### config.mk
export PLATFORM = ihp-sg13g2
export DESIGN_NAME = clk_ratio_detector
export DESIGN_NICKNAME = d
export VERILOG_FILES = /design/src/rtl/clk_det_pkg.sv /design/src/rtl/bit_sync.sv /design/src/rtl/clk_ratio_detector.sv
export SDC_FILE = /design/constraint.sdc
export NUM_CORES = 1
export LEC_CHECK = 0
export ABC_AREA = 1
export BUFFER_PORTS_ARGS = -buffer_cell sg13g2_buf_2
export CORE_MARGIN = 25
export CORE_UTILIZATION = 55
export CTS_CLUSTER_DIAMETER = 200
export DETAILED_ROUTE_END_ITERATION = 6
export GPL_ROUTABILITY_DRIVEN = 0
export PLACE_DENSITY = 0.77
export SLEW_MARGIN = 10
export SYNTH_ARGS = -nofsm -noshare
export SYNTH_HDL_FRONTEND = slang
export SYNTH_SLANG_ARGS = --single-unit
### constraint.sdc
create_clock -name i_ref_clk -period 3.8 [get_ports i_ref_clk]
set_input_delay 0.95 -clock i_ref_clk [delete_from_list [all_inputs] [get_ports i_ref_clk]]
set_output_delay 0.95 -clock i_ref_clk [all_outputs]
set_load 0.005 [all_outputs]
### src/rtl/clk_det_pkg.sv
// Shared types and constants for the divided-clock ratio detector.
package clk_det_pkg;

    typedef enum logic [1:0] {
        IDLE,
        ARM,
        MEASURE,
        LOCKED
    } state_t;

    localparam int unsigned MATCH_W        = 4;
    localparam int unsigned LOCK_COUNT_DEF = 4;

endpackage

### src/rtl/bit_sync.sv
// Two-flop synchronizer for a single asynchronous bit, reset to 0.
module bit_sync (
    input  logic clk,
    input  logic rst,
    input  logic d,
    output logic q
);

    logic meta;

    always_ff @(posedge clk or posedge rst) begin
        if (rst) begin
            meta <= 1'b0;
            q    <= 1'b0;
        end else begin
            meta <= d;
            q    <= meta;
        end
    end

endmodule

### src/rtl/clk_ratio_detector.sv
// Measures the period of a divided clock in reference cycles and reports lock.
// Optional stopped-clock timeout enabled by defining CLK_DET_TIMEOUT_EN.
module clk_ratio_detector
    import clk_det_pkg::*;
#(
    parameter int unsigned DIV_WIDTH  = 16,
    parameter int unsigned LOCK_COUNT = LOCK_COUNT_DEF
) (
    input  logic                 i_ref_clk,
    input  logic                 i_rst,
    input  logic                 i_clk_en,
    input  logic                 i_div_clk,
    output logic [DIV_WIDTH-1:0] o_div_ratio,
    output logic                 o_ratio_valid,
    output logic                 o_locked
`ifdef CLK_DET_TIMEOUT_EN
    ,
    output logic                 o_timeout
`endif
);

    state_t               state;
    logic                 s2;
    logic                 s3;
    logic                 rise;
    logic [DIV_WIDTH-1:0] cnt;
    logic [DIV_WIDTH-1:0] last;
    logic [MATCH_W-1:0]   match;
    logic [MATCH_W-1:0]   match_inc;
    logic                 lock_hit;

    bit_sync u_sync (
        .clk (i_ref_clk),
        .rst (i_rst),
        .d   (i_div_clk),
        .q   (s2)
    );

    always_ff @(posedge i_ref_clk or posedge i_rst) begin
        if (i_rst) begin
            s3 <= 1'b0;
        end else begin
            s3 <= s2;
        end
    end

    assign rise = s2 & ~s3;

    // Free-running, so at every rise cnt holds the just-finished period.
    always_ff @(posedge i_ref_clk or posedge i_rst) begin
        if (i_rst) begin
            cnt <= '0;
        end else if (rise) begin
            cnt <= DIV_WIDTH'(1);
        end else if (cnt != '1) begin
            cnt <= cnt + DIV_WIDTH'(1);
        end
    end

    always_comb begin
        match_inc = MATCH_W'(1);
        if (match != '0 && cnt == last) begin
            match_inc = match + MATCH_W'(1);
        end
    end

    assign lock_hit = (match_inc == MATCH_W'(LOCK_COUNT));

    always_ff @(posedge i_ref_clk or posedge i_rst) begin
        if (i_rst) begin
            state         <= IDLE;
            o_div_ratio   <= '0;
            o_ratio_valid <= 1'b0;
            o_locked      <= 1'b0;
            match         <= '0;
            last          <= '0;
`ifdef CLK_DET_TIMEOUT_EN
            o_timeout     <= 1'b0;
`endif
        end else begin
            o_ratio_valid <= 1'b0;
`ifdef CLK_DET_TIMEOUT_EN
            o_timeout     <= 1'b0;
`endif
            if (!i_clk_en) begin
                state    <= IDLE;
                o_locked <= 1'b0;
                match    <= '0;
            end else begin
                case (state)
                    IDLE: state <= ARM;
                    ARM: begin
                        if (rise) begin
                            state <= MEASURE;
                            match <= '0;
                        end
                    end
                    MEASURE: begin
                        if (rise) begin
                            o_div_ratio   <= cnt;
                            o_ratio_valid <= 1'b1;
                            last          <= cnt;
                            match         <= match_inc;
                            if (lock_hit) begin
                                state    <= LOCKED;
                                o_locked <= 1'b1;
                            end
                        end
`ifdef CLK_DET_TIMEOUT_EN
                        else if (cnt == '1) begin
                            o_timeout <= 1'b1;
                            state     <= ARM;
                            match     <= '0;
                        end
`endif
                    end
                    LOCKED: begin
                        if (rise) begin
                            o_div_ratio   <= cnt;
                            o_ratio_valid <= 1'b1;
                            last          <= cnt;
                            if (cnt != last) begin
                                state    <= MEASURE;
                                o_locked <= 1'b0;
                                match    <= MATCH_W'(1);
                            end
                        end
`ifdef CLK_DET_TIMEOUT_EN
                        else if (cnt == '1) begin
                            o_timeout <= 1'b1;
                            state     <= ARM;
                            o_locked  <= 1'b0;
                            match     <= '0;
                        end
`endif
                    end
                    default: state <= IDLE;
                endcase
            end
        end
    end

endmodule

==> results of run 1 <==
[kinds of logic (layout without fill, tap and decap cells)]
| logic type | Yosys count | in the layout |
|---|---|---|
| and+or+nand+nor | 101 | 101 |
| xor gates and xnor gates | 26 | 26 |
| buffers and inverters | 32 | 75 |
| AOI/OAI and AO/OA | 26 | 26 |
| muxes | 5 | 5 |
| DFF | 43 | 43 |
[state kept, by name, indices dropped and copies added, names as in the netlist]
| signal | flops |
|---|---|
| o_locked | 1 |
| u_sync.meta | 1 |
| cnt | 16 |
| last | 16 |
| s3 | 1 |
| o_ratio_valid | 1 |
| state | 2 |
| match | 4 |
| u_sync.q | 1 |
[through the flow]
stage | std cells | power (mW)
global placement | 262 | 1.00
finish | 276 | 1.19
floorplan | 233 | 0.918
global route | 276 | 1.25
detailed placement | 262 | 1.01
CTS | 276 | 1.20
[power by group]
group,internal (mW),switching [mW],total (mW)
clock network,0.0909,0.0988,0.190
registers,0.735,0.0502,0.785
logic,0.107,0.105,0.212
total,0.933,0.254,1.19
[cell type report]
type	instances	share of cell area [%]
repair buffers	34	6.75
clock inverters	5	0.645
clock buffers	9	3.10
multi-input cells	158	36.0
inverters	27	3.53
flip-flops and latches	43	49.9
[worst max-delay path: stages, from the launching register on]
cell      delay, ps
dfrbpq_1        230
nand2_2          90
nor3_2          120
nand4_1         230
nor3_2          160
nand4_1         260
nor3_2          150
nand4_1         330
buf_1           220
nand2_1          60
[layer usage]
layer,vias to the layer above,track usage (%),wire length (um)
Metal4,0,0,53
Metal2,667,11.7,2980
Metal1,854,-,-
Metal5,-,0,0
Metal3,9,7.58,2640
[path summary, 6_finish.rpt]
| check | cells past startpoint | slack (ps) | end |
|---|---|---|---|
| min in group asynchronous | 2 | 1020 | u_sync.q$_DFF_PP0_ |
| min | 0 | 200 | u_sync.q$_DFF_PP0_ |
| max | 9 | 1810 | cnt[8]$_DFFE_PP0P_ |
| min reg2reg | 0 | 200 | u_sync.q$_DFF_PP0_ |
| max in group asynchronous | 5 | 2030 | cnt[8]$_DFFE_PP0P_ |
| max reg2reg | 9 | 1810 | cnt[8]$_DFFE_PP0P_ |
[layout by cell type, fill, tap and decap left out]
cell type	count
nand4_1	3
nand2_2	1
nand3_1	7
xnor2_1	20
inv_1	31
nor3_1	3
a21oi_1	10
xor2_1	6
inv_2	1
dfrbpq_1	43
buf_2	21
and2_1	1
o21ai_1	10
nor4_1	1
buf_4	9
a21o_1	2
nor2b_1	1
nor2_1	24
nand2_1	57
a22oi_1	4
mux2_2	1
buf_1	13
mux2_1	4
nor3_2	3
[cell usage after synthesis]
cell type | count | share of area, %
a21o_1 | 2 | 0.67
a21oi_1 | 10 | 2.4
a22oi_1 | 4 | 1.1
and2_1 | 1 | 0.24
buf_1 | 4 | 0.76
buf_4 | 1 | 0.38
dfrbpq_1 | 43 | 55
inv_1 | 26 | 3.7
inv_2 | 1 | 0.19
mux2_1 | 4 | 1.9
mux2_2 | 1 | 0.52
nand2_1 | 57 | 11
nand2_2 | 1 | 0.29
nand3_1 | 7 | 1.7
nand4_1 | 3 | 0.86
nor2_1 | 24 | 4.6
nor2b_1 | 1 | 0.24
nor3_1 | 3 | 0.71
nor3_2 | 3 | 1.3
nor4_1 | 1 | 0.29
o21ai_1 | 10 | 2.4
xnor2_1 | 20 | 7.6
xor2_1 | 6 | 2.3
==> results.toml, run 1 <==
[global_routing]
grt_max_degree = 9
grt_pass1_vias = 1611
grt_usage_pct = 4.70
antenna_found_initial = 0
grt_pass1_wl_um = 9240
grt_overflow = 0

[finish]
fin_area_mm2 = 0.00422
fin_nets = 277
multi_input_area_mm2 = 0.00152
utilization_pct = 64.4
fill_cells = 338
diodes = 0
drive_above_1_share_pct = 13.0
syn_to_final_growth_pct = 10.5
regArea_mm2 = 0.00211

[clocking]
postCtsSetupBuffers = 0
cts_hold_buffers = 0
clockBufferDepth = 2
htree_levels = 3
cts_buffers = 9
cts_tree = "built"
clock-root-buffer = "buf_4"
clock-sinks = 43
cts_resized = 0
cts.clk_slew.worst_paths_ps = 40
clock_latency_ps = 230

[sta]
fin_tns_setup_ps = 0
max_freq_mhz = 501
slew_headroom_pct = 86.2
skew_ps = 3.69
final-setup-viol-count = 0
rsz0062_at_grt = "false"
timing.final.hold_violations = 0
slew_violations = 0
finalCriticalPeriod_ps = 1990
post-route-period-util_pct = 52.5
holdWs_ps = 197
worstMarginPinSlew_ps = 345
drv_fanout = 0
setup_slack_ps = 1810

[floorplanning]
start_util_pct = 58.3
die_y_um = 133
dieArea_mm2 = 0.0178
core_mm2 = 0.00655
n_tap_cell = 0
ioPinCount = 22
die_x_um = 133
row_count = 21

[critical_path]
crit-reg2reg-launch = "cnt[1]$_DFFE_PP0P_"
critPathKind = "flop to flop"
crit_start = "cnt[1]$_DFFE_PP0P_"
worstPathArrival_ps = 2100
required_ps = 3900
endpoint_kind = "flop"
crit_path_start_kind = "flop"
path_max_fanout = 8

[min_path]
hp-class = "flop to flop"
min_from = "u_sync.meta$_DFF_PP0_"

[placed_design]
io_buffers = 21
dpl_cell_area_mm2 = 0.00406
dp_hpwl_um = 4420
pre_cts_ws_ps = 1780

[detailed_routing]
drtAntennaViolNets = 0
avgRoutedWirePerCell_um = 20.5
drt-initial-drc-count = 61
routed_wl_um = 5670
vias_per_cell = 5.54
firstDrtPassIters = 4
vias = 1530
drcViolationCount = 0

[job]
drv_cap = 0

[synthesis]
muxShareOfSynthArea_pct = 2.42
ys_seq_elements = 43
ys_seq_area_share_pct = 55.2
synthSimpleGateAreaFrac_pct = 21.0
synth.avg_cell_area_um2 = 16.4
synth_nets = 237
synth_area_mm2 = 0.00382
netlist_instances = 233
synth_comb_area_leader = "simple AND/OR/NAND/NOR gates"
synth.distinct_cells = 23
synth-xor-area-share_pct = 9.88
synth.yosys.warnings = 1
synth_compound_area_share_pct = 6.55

[power]
power_leakage_nw = 165
powerDensity_mw_per_mm2 = 281
ir_worst_vdd_v = 0.00196

[status]
status = "finished, final reports clean"
Power figures use the tool's default switching activity.
==> run 2, diff against run 1 <==
- CORE_UTILIZATION: 55 -> 52
- clock period: 3.8 -> 1.8 ns (I/O delays scaled with it)
==> run 2 against run 1 <==
  * Worst hold slack worse by 1.6 ps
  * Sequential cell count is the same
  * Final cell count rose by 2.9%
  * Routed wire length rose by 3.3%
  * Setup slack got worse by 1700 ps
  * Core utilization decreased by 3.6 points
  * Critical path depth up 1
  * Die area up 3.6%
  * Cell area up 1.8%
  * Power increased by 110%
  * Critical path type unchanged
  * Critical endpoint is now cnt[1]$_DFFE_PP0P_
==> results.toml, run 2 (synthesis results as in run 1) <==
[clocking]
clock_latency_ps = 230
clock-sinks = 43
cts_tree = "built"
cts_hold_buffers = 0
clockBufferDepth = 2
clock-root-buffer = "buf_4"
htree_levels = 3
cts_buffers = 9
cts.clk_slew.worst_paths_ps = 40

[sta]
fin_tns_setup_ps = 0
final-setup-viol-count = 0
post-route-period-util_pct = 92.2
worstMarginPinSlew_ps = 440
slew_violations = 0
drv_fanout = 0
skew_ps = 5.55
max_freq_mhz = 603
timing.final.hold_violations = 0
slew_headroom_pct = 82.4
finalCriticalPeriod_ps = 1660

[placed_design]
io_buffers = 21
dp_hpwl_um = 4510
placedCellCount = 268

[detailed_routing]
avgRoutedWirePerCell_um = 20.6
routed_wl_um = 5860
vias = 1593
drt-initial-drc-count = 102
vias_per_cell = 5.61
drcViolationCount = 0
drtAntennaViolNets = 0
firstDrtPassIters = 4

[critical_path]
crit_path_start_kind = "flop"
required_ps = 1910
path_max_fanout = 8
worstPathArrival_ps = 1770
critPathKind = "flop to flop"
endpoint_kind = "flop"

[global_routing]
grt_overflow = 0
grt_pass1_vias = 1561
use_metal4_pct = 0.0768
grt_pass1_wl_um = 9340
grt_util_metal3_pct = 7.38
grt_max_degree = 9
grtUsagemetal2_pct = 11.7
grt_usage_pct = 4.68
antenna_found_initial = 0
busiest_layer = "Metal2"

[floorplanning]
row_count = 22
ioPinCount = 22
die_y_um = 136
core_mm2 = 0.00707
start_util_pct = 54.1
dieArea_mm2 = 0.0184
die_x_um = 136
n_tap_cell = 0

[finish]
multi_input_area_mm2 = 0.00152
drive_above_1_share_pct = 13.7
largest_registers = "cnt: 16 flops, last: 16 flops, match: 4 flops"
fin_nets = 285
layout_commonest_cell = "nand2_1"
final_cell_mix = "57 x nand2_1, 43 x dfrbpq_1, 31 x inv_1, 24 x nor2_1, 23 x buf_2"
fill_cells = 377
syn_to_final_growth_pct = 12.5
instances_no_fill = 284
regArea_mm2 = 0.00211
diodes = 0

[min_path]
hp-class = "flop to flop"

[power]
power_leakage_nw = 193
design_power_total_mw = 2.51
powerDensity_mw_per_mm2 = 584
ir_worst_vdd_v = 0.0105

[job]
drv_cap = 0

[status]
status = "finished, final reports clean"
==> run 2: cell count changes in the layout (fill, tap and decap cells not counted), sizes merged <==
cell / change
buf: +8
==> run 2: final timing paths <==
| check | endpoint | cells after the start | slack [ps] | from |
|---|---|---|---|---|
| worst max-delay path | cnt[1]$_DFFE_PP0P_ | 10 | 140 | cnt[0]$_DFFE_PP0P_ |
| worst min-delay path | u_sync.q$_DFF_PP0_ | 0 | 200 | u_sync.meta$_DFF_PP0_ |
| worst max register to register | cnt[1]$_DFFE_PP0P_ | 10 | 140 | cnt[0]$_DFFE_PP0P_ |
| worst min register to register | u_sync.q$_DFF_PP0_ | 0 | 200 | u_sync.meta$_DFF_PP0_ |
| max in group asynchronous | cnt[7]$_DFFE_PP0P_ | 4 | 870 | i_rst |
| min in group asynchronous | u_sync.meta$_DFF_PP0_ | 2 | 430 | i_rst |
==> run 2: area by class of cell <==
class	count	area share (%)
repair buffers	42	8.45
inverters	27	3.46
flip-flops and latches	43	49.0
multi-input cells	158	35.4
clock inverters	5	0.633
clock buffers	9	3.04
==> run 2: report_power, final <==
group	total, mW	internal [mW]	switching, mW
combinational	0.450	0.229	0.221
clock	0.400	0.192	0.208
sequential	1.66	1.55	0.108
total	2.51	1.97	0.536
==> run 2: metal layers <==
layer / wire length [um] / up-vias
Metal5: 0 / -
Metal4: 104 / 0
Metal3: 2510 / 27
Metal2: 3240 / 686
Metal1: - / 880
==> run 2: timing repair <==
action                                  in CTS  in global routing
endpoints found under the setup margin       0                 14
resized for setup                            0                  0
setup buffers                                0                  2
==> run 2: critical path: stages (launching register included) <==
cell	delay, ps
dfrbpq_1	240
nand2_2	80
nor3_2	110
nand4_1	210
nor3_2	160
nand4_1	130
buf_2	120
nor3_2	100
nand4_1	140
buf_1	170
nand2_1	60
==> run 2: through the flow <==
| stage | setup WS (ps) | hold slack [ps] | util (%) | instance area [um2] |
|---|---|---|---|---|
| final | 141 | 196 | 60.8 | 4300 |
| after floorplan | 264 | 184 | - | 3820 |
| after global placement | 234 | 185 | 58.3 | 4120 |
| after detailed placement | 124 | 184 | 58.3 | 4120 |
| after global routing | -9.26 | 199 | 60.8 | 4300 |
| after CTS | 107 | 196 | 60.6 | 4280 |
==> run 3, diff against run 2 <==
- ABC_AREA: 1 -> unset
- CORE_UTILIZATION: 52 -> 55
- CTS_BUF_LIST: unset -> sg13g2_buf_8
- clock period: 1.8 -> 1.6 ns (I/O delays scaled with it)
==> run 3 against run 2 <==
  * Sequential share of layout area down 0.27 points
  * Core utilization up 4.7 points
  * Largest power group unchanged
  * Register-to-register slack better by 150 ps
  * Combinational power down 48%
  * Synthesized cell count down 14%
  * Final cell count down 14%
  * Critical path type unchanged
  * Sequential power down 2%
  * Fmax up 26%
  * Clock-buffer cell count unchanged
  * Via count down 3.6%
==> results.toml, run 3 <==
[status]
status = "finished, final reports clean"

[job]
drv_cap = 0

[sta]
post-route-period-util_pct = 82.1
final-setup-viol-count = 0
slew_headroom_pct = 85.1
drv_fanout = 0
rsz0062_at_grt = "false"
finalCriticalPeriod_ps = 1310
holdWs_ps = 193
setup_slack_ps = 286
max_freq_mhz = 761
skew_ps = 2.40
timing.final.hold_violations = 0
fin_tns_setup_ps = 0
slew_violations = 0
worstMarginPinSlew_ps = 374

[detailed_routing]
routed_wl_um = 5980
vias_per_cell = 6.27
wl_metal3_um = 2790
dr.max_layer_used = "Metal4"
drcViolationCount = 0
wl_metal4_um = 175
avgRoutedWirePerCell_um = 24.4
drt-initial-drc-count = 113
wl_metal2_um = 3020
firstDrtPassIters = 4
drtAntennaViolNets = 0
vias = 1535

[clocking]
clock-sinks = 43
htree_levels = 3
cts_buffers = 9
postCtsSetupBuffers = 0
cts.clk_slew.worst_paths_ps = 30
cts_tree = "built"
clock_latency_ps = 170
cts_hold_buffers = 0
clock-root-buffer = "buf_8"
clockBufferDepth = 2
cts_resized = 0

[global_routing]
grt_max_degree = 9
antenna_found_initial = 0
grt_pass1_wl_um = 9960
grt_overflow = 0
grt_pass1_vias = 1588
grt_usage_pct = 5.07

[floorplanning]
dieArea_mm2 = 0.0178
ioPinCount = 22
core_mm2 = 0.00659
die_x_um = 133
start_util_pct = 58.2
row_count = 21
n_tap_cell = 0
die_y_um = 133

[synthesis]
synthFlopType = "dfrbpq_1"
synth_area_mm2 = 0.00383
synth_nets = 205
synth.area.top_cells = "dfrbpq_1 55%, mux2_1 7.1%, xor2_1 6.1%, nor2_1 3.0%, a21oi_1 2.8%"
ys_seq_area_share_pct = 54.9
synth_compound_area_share_pct = 8.61
ys_seq_elements = 43
muxShareOfSynthArea_pct = 7.62
yosysTopAreaCell = "dfrbpq_1"
yosys.area.top_type_share_pct = 54.9
netlist_instances = 201
synthSimpleGateAreaFrac_pct = 18.2
synthTopCellsByCount = "43 x dfrbpq_1, 16 x nor2_1, 16 x xor2_1, 15 x inv_1, 15 x mux2_1"
synth.yosys.warnings = 1
synth-xor-area-share_pct = 7.19
synth.most_common_cell = "dfrbpq_1"
synth.avg_cell_area_um2 = 19.1
synth.distinct_cells = 30
synth_comb_area_leader = "simple AND/OR/NAND/NOR gates"

[placed_design]
placedCellCount = 231
dp_hpwl_um = 4550
pre_cts_ws_ps = 230
io_buffers = 21

[min_path]
hp-class = "flop to flop"

[finish]
syn_to_final_growth_pct = 12.7
final_cell_mix = "43 x dfrbpq_1, 23 x buf_2, 20 x inv_1, 16 x xor2_1, 16 x nor2_1"
fin_nets = 246
largest_registers = "cnt: 16 flops, last: 16 flops, match: 4 flops"
instances_no_fill = 245
drive_above_1_share_pct = 15.9
layout_commonest_cell = "dfrbpq_1"
diodes = 0

[power]
ir_worst_vdd_v = 0.00432
power_leakage_nw = 170
powerDensity_mw_per_mm2 = 589
design_power_total_mw = 2.54

[critical_path]
endpoint_kind = "flop"
path_max_fanout = 7
worstPathArrival_ps = 1330
crit_path_start_kind = "flop"
required_ps = 1620
critPathKind = "flop to flop"
-- run 3: changes by cell type in the layout (fill, tap and decap cells not counted), moves of 6 or more --
cell / before / now
xor2_1: 6 / 16
a221oi_1: 0 / 6
nand2_1: 57 / 9
buf_1: 18 / 12
nor2_1: 24 / 16
buf_4: 9 / 0
inv_1: 31 / 20
mux2_1: 4 / 15
buf_8: 1 / 9
xnor2_1: 20 / 3
-- run 3: through the flow --
stage | utilization [%] | cell area (um2)
after floorplan | - | 3830
after global placement | 61.9 | 4080
after detailed placement | 61.9 | 4080
after CTS | 65.5 | 4320
after global routing | 65.5 | 4320
final | 65.5 | 4320
-- run 3: cell families (layout without fill, tap and decap cells) --
kind of cell    Yosys count  after routing
simple gates             71             71
mux                      16             16
compound gates           32             32
buf+inv                  20             64
flops                    43             43
xor+xnor                 19             19
-- run 3: critical path, stage by stage, from the launching register on --
cell and delay (ps):
dfrbpq_1 250, nand3_1 170, nor4_2 360, nand2_1 140, and2_1 110, a221oi_1 130
-- run 3: power breakdown --
part / internal [mW] / switching, mW / total (mW)
registers: 1.56 / 0.0594 / 1.62
logic: 0.112 / 0.121 / 0.233
clock network: 0.422 / 0.268 / 0.690
-- run 3: final timing paths --
kind	from	to	slack [ps]	cells past startpoint
max in group asynchronous	i_rst	last[12]$_DFFE_PP0P_	670	4
min	u_sync.meta$_DFF_PP0_	u_sync.q$_DFF_PP0_	190	0
max reg2reg	cnt[11]$_DFFE_PP0P_	cnt[6]$_DFFE_PP0P_	290	5
max	cnt[11]$_DFFE_PP0P_	cnt[6]$_DFFE_PP0P_	290	5
min in group asynchronous	i_rst	cnt[6]$_DFFE_PP0P_	510	2
min reg2reg	u_sync.meta$_DFF_PP0_	u_sync.q$_DFF_PP0_	190	0
-- run 3: metal layers --
| layer | track usage [%] | vias to the layer above |
|---|---|---|
| Metal1 | - | 826 |
| Metal2 | 12.5 | 683 |
| Metal3 | 8.26 | 26 |
| Metal4 | 0 | 0 |
| Metal5 | 0 | - |
-- run 3: cell type report --
class	count	area [um2]
Multi-Input combinational cell	138	1600
Timing Repair Buffer	35	296
Inverter	15	81.6
Clock buffer	9	212
Clock inverter	5	27.2
Fill cell	305	2270
Sequential cell	43	2110
